`src/rtl/fifo_arb_pkg.sv`:
```
// Shared types and default sizing for the FIFO write-port arbiter.
package fifo_arb_pkg;

  typedef enum logic [0:0] {
    IDLE  = 1'b0,
    BURST = 1'b1
  } arb_state_e;

  localparam int N_REQ_DEF     = 4;
  localparam int DATA_W_DEF    = 8;
  localparam int MAX_BURST_DEF = 4;

endpackage

```
`src/rtl/rr_pick.sv`:
```
// Round-robin picker: first set request bit at or after ptr, wrapping modulo N_REQ.
module rr_pick #(
  parameter int N_REQ = 4
) (
  input  logic [N_REQ-1:0]         req,
  input  logic [$clog2(N_REQ)-1:0] ptr,
  output logic                     any,
  output logic [$clog2(N_REQ)-1:0] idx
);

  localparam int IDX_W = $clog2(N_REQ);

  logic [IDX_W-1:0] cand;

  // Scan farthest-first so the closest hit to ptr is the last one written.
  always_comb begin
    any  = 1'b0;
    idx  = '0;
    cand = '0;
    for (int k = N_REQ - 1; k >= 0; k--) begin
      cand = ptr + IDX_W'(k);
      if (req[cand]) begin
        any = 1'b1;
        idx = cand;
      end
    end
  end

endmodule

```
`src/rtl/fifo_wr_arbiter.sv`:
```
// Round-robin arbiter sharing one synchronous FIFO write port among N_REQ
// valid/ready producers, with bounded bursts and full-flag backpressure.
module fifo_wr_arbiter
  import fifo_arb_pkg::*;
#(
  parameter int N_REQ     = N_REQ_DEF,
  parameter int DATA_W    = DATA_W_DEF,
  parameter int MAX_BURST = MAX_BURST_DEF
) (
  input  logic                       clk,
  input  logic                       rst,
  input  logic [N_REQ-1:0]           req_valid,
  input  logic [N_REQ*DATA_W-1:0]    req_data,
  output logic [N_REQ-1:0]           req_ready,
  input  logic                       fifo_full,
  output logic                       fifo_wr_en,
  output logic [DATA_W-1:0]          fifo_data_in,
  output logic                       grant_valid,
  output logic [$clog2(N_REQ)-1:0]   grant_id
);

  localparam int IDX_W = $clog2(N_REQ);
  localparam int CNT_W = $clog2(MAX_BURST) + 1;
  localparam logic [CNT_W-1:0] LAST_BEAT = CNT_W'(MAX_BURST - 1);

  arb_state_e        state;
  logic [IDX_W-1:0]  rr_ptr;
  logic [CNT_W-1:0]  beat_cnt;

  logic              pick_any;
  logic [IDX_W-1:0]  pick_idx;
  logic              in_burst;
  logic              g_valid;
  logic [DATA_W-1:0] g_data;
  logic              beat;
  logic              burst_done;

  rr_pick #(
    .N_REQ (N_REQ)
  ) u_rr_pick (
    .req (req_valid),
    .ptr (rr_ptr),
    .any (pick_any),
    .idx (pick_idx)
  );

  assign in_burst   = (state == BURST);
  assign g_valid    = req_valid[grant_id];
  assign g_data     = req_data[int'(grant_id) * DATA_W +: DATA_W];
  assign beat       = in_burst & g_valid & ~fifo_full;
  // A grant ends on its last counted beat or as soon as the grantee drops valid.
  assign burst_done = in_burst & ((beat & (beat_cnt == LAST_BEAT)) | ~g_valid);

  always_comb begin
    req_ready = '0;
    if (in_burst && !fifo_full) req_ready[grant_id] = 1'b1;
  end

  assign fifo_wr_en   = beat;
  assign fifo_data_in = beat ? g_data : '0;
  assign grant_valid  = in_burst;

  always_ff @(posedge clk or negedge rst) begin
    if (!rst) begin
      state    <= IDLE;
      grant_id <= '0;
      rr_ptr   <= '0;
      beat_cnt <= '0;
    end else begin
      case (state)
        IDLE: begin
          if (pick_any) begin
            state    <= BURST;
            grant_id <= pick_idx;
            beat_cnt <= '0;
          end
        end
        BURST: begin
          if (burst_done) begin
            state    <= IDLE;
            rr_ptr   <= grant_id + 1'b1;
            beat_cnt <= '0;
          end else if (beat) begin
            beat_cnt <= beat_cnt + 1'b1;
          end
        end
        default: state <= IDLE;
      endcase
    end
  end

endmodule

```
`config.mk`:
```
export PLATFORM = asap7
export DESIGN_NAME = fifo_wr_arbiter
export DESIGN_NICKNAME = d
export VERILOG_FILES = /design/src/rtl/fifo_arb_pkg.sv /design/src/rtl/rr_pick.sv /design/src/rtl/fifo_wr_arbiter.sv
export SDC_FILE = /design/constraint.sdc
export NUM_CORES = 1
export LEC_CHECK = 0
export ABC_CLOCK_PERIOD_IN_PS = 520
export BUFFER_PORTS_ARGS = -buffer_cell BUFx2_ASAP7_75t_R
export CAP_MARGIN = 5
export CORE_AREA = 1 1 6.4 6.6
export CORNER = TC
export CTS_CLUSTER_DIAMETER = 30
export CTS_CLUSTER_SIZE = 24
export DETAILED_ROUTE_END_ITERATION = 12
export DIE_AREA = 0 0 7.4 7.6
export HOLD_SLACK_MARGIN = 12.0
export PLACE_DENSITY = 0.84
export SYNTH_ARGS = -nofsm -noshare
export SYNTH_HDL_FRONTEND = slang
export SYNTH_SLANG_ARGS = --single-unit
```
`constraint.sdc`:
```
# times in ps, capacitances in fF
create_clock -name clk -period 520 [get_ports clk]
set_input_delay 78 -clock clk [delete_from_list [all_inputs] [get_ports clk]]
set_output_delay 78 -clock clk [all_outputs]
set_load 10 [all_outputs]
```
==> reports/qor.yml, run 1 <==
yosys:
  synth_area_leaders: "DFFASRHQNx1 (21%), AO21x1 (12%), AND2x2 (11%)"
  yosysWarnings: 1
  async_reset_ff_frac: 1.00
  synth_common_cells: "AO21x1 (20), AND2x2 (17), INVx1 (12), OR2x2 (12), OA211x2 (11)"
  synth_cell_types: 26
  synth_area_per_cell_um2: 0.108
  yosys.area.top_type: "DFFASRHQNx1"
  synth_ff_type: "DFFASRHQNx1"
  synth_top_cell_area_share: 0.214
  ys_ff_latch: 8
  netlist_area_um2: 14.2
  yosysSeqAreaShare: 0.214
  synthCells: 131
  yosysMostFrequentCell: "AO21x1"
sta:
  fin_crit_ps: 453
  slew_viol_final: 0
  worst_pin_slew_ps: 180
  rsz0062_at_grt: "false"
  setup_tns_ps: 0
  max_clock_freq_mhz: 2210
  hold_violations: 0
  finClkSkew_ps: 2.97
  relSlewSlack: 0.436
  finalSetupViolations: 0
  post-route-period-util: 0.872
detailed_routing:
  first_pass_iters: 3
  m2_length_um: 107
  vias: 1361
  drc: 0
  via_per_inst: 6.00
  routedWlPerCell_um: 1.53
  routed-wl-m3_um: 163
  dr_wl_m4_um: 33
  drtIter0Drc: 32
  wirelength_um: 348
  antenna_left: 0
cts:
  clockRootBuffer: "BUFx2"
  cts_setup_buffers: 0
  tritoncts: "done"
  clkLatencyLatePin_ps: 38
  path_clk_slew_ps: 18
  postCtsHoldBufs: 0
  post_cts_resized: 0
  cts.sinks: 8
  clock_path_buffers: 2
  htree_levels: 1
  cts_buffers: 3
worst_setup_path:
  path_max_fanout: 26
  startpoint_type: "flop"
  critical_path_arrival_ps: 375
  crit_type: "flop to output pin"
  cp.required_ps: 442
  end_kind: "output pin"
power_and_ir_drop:
  p_per_area_nw_per_um2: 12500
  p_total_uw: 238
  p_leak_nw: 15.0
  ir_drop_uv: 6550
floorplan:
  start_util: 0.490
  coreArea_um2: 28.9
  rows: 20
  die_area_um2: 56.2
  pin_count: 55
  die_h_um: 7.60
  dieWidth_um: 7.40
global_route:
  grt_pass1_vias: 1387
  grtUsageTotal: 0.0771
  grt_pass1_wl_um: 560
  overflow: 0
  grt_max_degree: 27
placed_design:
  place_area_um2: 18.9
  io_buffers: 54
  dpl.hpwl_um: 300
  place_congestion: 0.467
outcome:
  status: "complete, no violations"
finish:
  utilization: 0.661
  drive_above_1_share: 0.561
  n_antenna_cell: 0
  area_growth_pct: 34.8
  layout.nets: 228
  fin_area_um2: 19.1
job:
  maxCapViolCount: 0
hold_path:
  worstHoldPathType: "input port to async pin"
## state kept, by name, summed over array words and instances (netlist names)
register / cells
beat_cnt: 3
grant_id: 2
grant_valid: 1
rr_ptr: 2
## cell usage in the layout, fill, tap and decap left out
| cell type | count |
|---|---|
| AND2x2 | 17 |
| AND3x1 | 9 |
| AND4x1 | 1 |
| AO21x1 | 20 |
| AOI21x1 | 2 |
| AOI221x1 | 1 |
| AOI22x1 | 1 |
| BUFx2 | 57 |
| DFFASRHQNx1 | 8 |
| INVx1 | 12 |
| INVx2 | 1 |
| NAND2x1 | 5 |
| NOR2x1 | 3 |
| NOR2x2 | 1 |
| OA211x2 | 11 |
| OA21x2 | 3 |
| OAI21x1 | 3 |
| OR2x2 | 12 |
| OR3x1 | 6 |
| OR3x2 | 1 |
| OR4x1 | 3 |
| TIEHIx1 | 8 |
| XNOR2x2 | 1 |
| XOR2x2 | 1 |
## metrics by stage
stage	hold slack, ps	instances	setup WS [ps]
final	33.2	227	66.6
after floorplan	52.7	138	195
after CTS	34.0	227	66.5
after global placement	55.5	224	112
after global routing	32.6	227	52.4
after detailed placement	57.1	224	110
## layer usage
layer,up-vias,GRT usage,share of wire
M1,554,-,-
M2,679,0.142,0.31
M3,87,0.147,0.47
M4,41,0.0304,0.095
M5,0,0.0613,0.13
M6,0,0,0
M7,-,0,0
## logic make-up after synthesis
kind of cell / count (synthesis) / synth area share
flip-flops: 8 / 0.214
AND/OR/NAND/NOR: 58 / 0.368
other: 1 / 0.00309
buffers and inverters: 21 / 0.0906
AO/OA/AOI/OAI: 41 / 0.302
XOR/XNOR: 2 / 0.0227
## cell type report
| type | instances | area [um2] |
|---|---|---|
| inverter | 13 | 0.583 |
| timing repair buffer | 54 | 3.94 |
| tie | 8 | 0.350 |
| tap | 40 | 1.17 |
| clock buffer | 3 | 0.219 |
| fill | 179 | 9.78 |
| sequential | 8 | 3.03 |
| multi-input combinational | 101 | 9.80 |
## power breakdown
part | switching, mW | internal [mW] | leakage [nW]
logic | 0.0980 | 0.0775 | 13.5
registers | 0.0222 | 0.0275 | 1.36
clock network | 0.00654 | 0.00592 | 0.205
total | 0.127 | 0.111 | 15.0
## critical path, cell delays in order (launching register included)
cell and delay, ps:
DFFASRHQNx1 132, INVx2 68, AO21x1 38, OR2x2 23, OA211x2 35, BUFx2 36
## final timing paths
kind / start / endpoint / slack, ps / cells after the start
max in group asynchronous: rst / grant_valid$_DFF_PN0_ / 471 / 1
max reg2reg: grant_id[1]$_DFFE_PN0P_ / beat_cnt[1]$_DFFE_PN0P_ / 194 / 5
min: rst / beat_cnt[2]$_DFFE_PN0P_ / 33 / 1
max: grant_id[0]$_DFFE_PN0P_ / fifo_data_in[4] / 67 / 5
min reg2reg: beat_cnt[2]$_DFFE_PN0P_ / beat_cnt[2]$_DFFE_PN0P_ / 56 / 1
min in group clk: beat_cnt[2]$_DFFE_PN0P_ / beat_cnt[2]$_DFFE_PN0P_ / 56 / 1
Power figures use the tool's default switching activity.
==> run 2, diff against run 1 <==
ABC_CLOCK_PERIOD_IN_PS = 370   (was 520)
CORE_AREA = 1 1 6.9 7.1   (was 1 1 6.4 6.6)
DIE_AREA = 0 0 7.9 8.1   (was 0 0 7.4 7.6)
PLACE_DENSITY = 0.76   (was 0.84)
clock period = 370 ps   (was 520 ps; I/O delays follow)
==> run 2 against run 1 <==
  * Utilization fell by 8.7 points
  * Sequential cell count did not move
  * Routed wire length rose by 3.2%
  * Final cell count rose by 5.3%
  * Worst hold slack got worse by 20 ps
  * Critical path type unchanged
  * Critical endpoint is now fifo_data_in[6]
==> reports/qor.yml, run 2 (synthesis results as in run 1) <==
outcome:
  status: "complete, no violations"
detailed_routing:
  first_pass_iters: 3
  antenna_left: 0
  wirelength_um: 359
  via_per_inst: 6.01
  routedWlPerCell_um: 1.50
  drc: 0
  drtIter0Drc: 52
  vias: 1437
global_route:
  overflow: 0
  grt_max_degree: 20
  grtUsageTotal: 0.0717
  grt_pass1_vias: 1442
  grt_pass1_wl_um: 588
sta:
  rsz0062_at_grt: "false"
  finalSetupViolations: 0
  finClkSkew_ps: 2.19
  setup_tns_ps: 0
  fin_crit_ps: 366
  post-route-period-util: 0.988
  slew_viol_final: 0
  max_clock_freq_mhz: 2740
  hold_violations: 0
  relSlewSlack: 0.769
  worst_pin_slew_ps: 74.0
cts:
  cts_buffers: 3
  tritoncts: "done"
  htree_levels: 1
  cts_setup_buffers: 3
  clockRootBuffer: "BUFx2"
  clock_path_buffers: 2
  postCtsHoldBufs: 0
  path_clk_slew_ps: 16
  clkLatencyLatePin_ps: 38
  cts.sinks: 8
  post_cts_resized: 0
floorplan:
  pin_count: 55
  rows: 22
  dieWidth_um: 7.90
  die_area_um2: 64.0
  die_h_um: 8.10
  start_util: 0.409
  coreArea_um2: 34.6
worst_setup_path:
  cp.required_ps: 315
  cp_cell_sequence: "BUFx3 > NAND2x1 > OA211x2 > OR2x2 > NOR2x2 > OA211x2 > BUFx2"
  path_max_fanout: 9
  critical_path_arrival_ps: 310
  startpoint_type: "flop"
  reg2reg_slack_ps: 115
  end_kind: "output pin"
  cp_slowest_cell: "DFFASRHQNx1"
  crit_type: "flop to output pin"
  slowest_delay_ps: 67
  crit_top_cell: "OA211x2"
finish:
  drive_above_1_share: 0.579
  largestRegisters: "beat_cnt x3, grant_id x2, rr_ptr x2"
  largest_register_ffs: 3
  area_growth_pct: 40.6
  final_common_cell: "BUFx2"
  top_register: "beat_cnt"
  n_antenna_cell: 0
  layout.nets: 236
  layout_common_cells: "BUFx2 (57), AO21x1 (20), AND2x2 (17)"
  fin_area_um2: 19.9
placed_design:
  place_congestion: 0.488
  io_buffers: 54
  place_area_um2: 19.4
  dpl.hpwl_um: 303
job:
  maxCapViolCount: 0
hold_path:
  worstHoldPathType: "input port to async pin"
power_and_ir_drop:
  ir_drop_uv: 11400
  p_per_area_nw_per_um2: 17700
  p_leak_nw: 15.9
-- run 2: area by class of cell --
class	count	area [um2]
clock buffer	3	0.219
fill	218	14.7
inverter	13	0.583
multi-input combinational	101	9.80
sequential	8	3.03
tap	44	1.28
tie	8	0.350
timing repair buffer	62	4.64
-- run 2: where the power goes --
part | leakage, nW | switching, mW | internal [mW]
clock | 0.205 | 0.00889 | 0.00831
combinational | 14.3 | 0.158 | 0.123
sequential | 1.36 | 0.0152 | 0.0386
total | 15.9 | 0.182 | 0.170
-- run 2: worst max-delay path, delay by kind of cell (launching register included) --
kind / cells / cell delay, ps
buffers and inverters: 2 / 68
and+or+nand+nor: 3 / 59
DFF: 1 / 67
AOI/OAI and AO/OA: 2 / 74
-- run 2: worst paths after layout --
check | from | to | cells past startpoint
worst max-delay path | grant_id[0]$_DFFE_PN0P_ | fifo_data_in[6] | 7
worst min-delay path | rst | beat_cnt[2]$_DFFE_PN0P_ | 1
worst max register to register | grant_id[0]$_DFFE_PN0P_ | beat_cnt[1]$_DFFE_PN0P_ | 6
worst min register to register | beat_cnt[2]$_DFFE_PN0P_ | beat_cnt[2]$_DFFE_PN0P_ | 1
max in group asynchronous | rst | beat_cnt[0]$_DFFE_PN0P_ | 1
min in group clk | beat_cnt[2]$_DFFE_PN0P_ | beat_cnt[2]$_DFFE_PN0P_ | 1
-- run 2: routing by layer --
metal	routed length, um	vias up	GRT usage	share of wire
M1	-	570	-	-
M2	118	739	0.135	0.33
M3	174	82	0.144	0.48
M4	27	46	0.0236	0.075
M5	38	0	0.0494	0.11
M6	0	0	0	0
M7	0	-	0	0
-- run 2: through the flow --
| stage | instances | hold slack (ps) | power (mW) | util | setup WS (ps) |
|---|---|---|---|---|---|
| 4_1_cts | 239 | 13.0 | 0.353 | 0.574 | 9.13 |
| 2_1_floorplan | 138 | 34.3 | 0.291 | - | 67.3 |
| 5_1_grt | 239 | 12.6 | 0.365 | 0.574 | 0.239 |
| 3_5_place_dp | 233 | 56.0 | 0.329 | 0.561 | 33.5 |
| 6_report | 239 | 13.7 | 0.352 | 0.574 | 4.47 |
| 3_3_place_gp | 233 | 55.3 | 0.326 | 0.561 | 38.2 |
==> run 3, diff against run 2 <==
BUFFER_PORTS_ARGS = -buffer_cell BUFx3_ASAP7_75t_R   (was -buffer_cell BUFx2_ASAP7_75t_R)
RECOVER_POWER = 50   (was unset)
==> run 3 against run 2 <==
  * Sequential cell count did not move
  * Utilization grew 2.1 points
  * Sequential share of layout area down 0.53 points
  * Worst hold slack better by 14 ps
  * Count of clock-buffer cells in the layout is the same
  * Via count decreased by 1.7%
  * First-iteration DRC count fell by 73%
  * Clock power about the same
  * Die area unchanged
  * Worst setup slack improved by 16 ps
  * Final cell count down 0.42%
  * Critical path type unchanged
==> reports/qor.yml, run 3 (synthesis results as in run 1) <==
cts:
  clock_path_buffers: 2
  tritoncts: "done"
  post_cts_resized: 0
  htree_levels: 1
  cts.sinks: 8
  clockRootBuffer: "BUFx2"
  cts_buffers: 3
  clkLatencyLatePin_ps: 38
  path_clk_slew_ps: 17
finish:
  largest_register_ffs: 3
  multi_input_area_um2: 9.78
  area_growth_pct: 45.6
  n_antenna_cell: 0
  final_common_cell: "BUFx3"
  drive_above_1_share: 0.572
  fillers: 213
  layout.nets: 235
  utilization: 0.595
  largestRegisters: "beat_cnt x3, grant_id x2, rr_ptr x2"
  layout_common_cells: "BUFx3 (58), AO21x1 (20), AND2x2 (17)"
  fin_area_um2: 20.6
  top_register: "beat_cnt"
  stdcell_count: 238
  regArea_um2: 3.03
power_and_ir_drop:
  p_leak_nw: 17.9
  ir_drop_uv: 8700
  p_per_area_nw_per_um2: 17400
detailed_routing:
  vias: 1413
  dr_wl_m4_um: 29
  drtIter0Drc: 14
  routed-wl-m3_um: 176
  via_per_inst: 5.94
  routedWlPerCell_um: 1.56
  first_pass_iters: 2
  antenna_left: 0
  wirelength_um: 372
  m2_length_um: 114
  drc: 0
sta:
  finalSetupViolations: 0
  finClkSkew_ps: 3.19
  relSlewSlack: 0.773
  slew_viol_final: 0
  worst_pin_slew_ps: 72.7
  hold_violations: 0
  max_clock_freq_mhz: 2860
  setup_tns_ps: 0
  fin_crit_ps: 349
  post-route-period-util: 0.944
  rsz0062_at_grt: "false"
global_route:
  grt_max_degree: 20
  grtUsageTotal: 0.0733
  grt_pass1_vias: 1451
  grt_pass1_wl_um: 604
  overflow: 0
worst_setup_path:
  critical_path_arrival_ps: 294
  path_max_fanout: 9
  cp_slowest_cell: "DFFASRHQNx1"
  startpoint_type: "flop"
  slowest_delay_ps: 82
  r2r-end: "rr_ptr[1]$_DFFE_PN0P_"
  end_kind: "output pin"
  reg2reg_depth: 5
  cp.required_ps: 315
  reg2reg_slack_ps: 111
  r2r_start: "grant_id[1]$_DFFE_PN0P_"
  cp_cell_sequence: "INVx1 > OA211x2 > OR2x2 > NOR2x2 > OA211x2 > BUFx3"
  crit_top_cell: "OA211x2"
  crit_type: "flop to output pin"
job:
  maxCapViolCount: 0
placed_design:
  dpl.cell_count: 232
  place_area_um2: 20.1
  dpl.hpwl_um: 317
  io_buffers: 54
  place_congestion: 0.482
outcome:
  status: "complete, no violations"
floorplan:
  pin_count: 55
  rows: 22
  dieWidth_um: 7.90
  coreArea_um2: 34.6
  die_h_um: 8.10
  start_util: 0.409
  die_area_um2: 64.0
hold_path:
  worstHoldPathType: "input port to async pin"
[run 3: worst max-delay path by stage]
stage                                        from              end  slack, ps  cells past startpoint
after CTS                 grant_id[1]$_DFFE_PN0P_  fifo_data_in[3]         20                      6
after global placement    grant_id[0]$_DFFE_PN0P_  fifo_data_in[3]         41                      6
after global routing      grant_id[1]$_DFFE_PN0P_  fifo_data_in[3]         13                      6
final                     grant_id[1]$_DFFE_PN0P_  fifo_data_in[7]         21                      6
after detailed placement  grant_id[0]$_DFFE_PN0P_  fifo_data_in[3]         39                      6
after floorplan           grant_id[0]$_DFFE_PN0P_  fifo_data_in[0]         67                      6
[run 3: where the power goes]
group          switching [mW]  internal (mW)  leakage (nW)
clock network         0.00868        0.00830         0.205
logic                   0.159          0.129          16.3
registers              0.0147         0.0386          1.36
[run 3: metal layers]
| metal | share of wire | up-vias | track usage |
|---|---|---|---|
| M4 | 0.078 | 44 | 0.0215 |
| M2 | 0.31 | 713 | 0.132 |
| M7 | 0 | - | 0 |
| M6 | 0 | 0 | 0 |
| M5 | 0.14 | 0 | 0.0672 |
| M3 | 0.47 | 88 | 0.141 |
| M1 | - | 568 | - |
[run 3: cell type report]
cell class	count	share of cell area
multi-input cells	101	0.475
well taps	44	0.0622
flip-flops and latches	8	0.147
inverters	13	0.0283
tie cells	8	0.0170
clock buffers	3	0.0106
repair buffers	61	0.260
[run 3: per-stage QoR]
| step | setup WS, ps | total power, mW | hold slack [ps] |
|---|---|---|---|
| 2_1_floorplan | 67.3 | 0.291 | 34.3 |
| 3_3_place_gp | 41.0 | 0.334 | 52.1 |
| 3_5_place_dp | 39.3 | 0.337 | 52.2 |
| 4_1_cts | 19.9 | 0.362 | 24.2 |
| 5_1_grt | 12.8 | 0.371 | 27.1 |
| 6_report | 20.6 | 0.359 | 27.5 |
[run 3: what timing repair did]
| item | in CTS | in global routing |
|---|---|---|
| setup buffers | 2 | 0 |
| endpoints found under the hold margin | 8 | 0 |
| hold buffers | 1 | 0 |
| setup endpoints to repair | 8 | 0 |
[run 3: worst max-delay path, delay by kind of cell (launching register included)]
family,cells,cell delay [ps]
flops,1,82
compound gates,2,75
buf+inv,2,51
simple gates,2,44
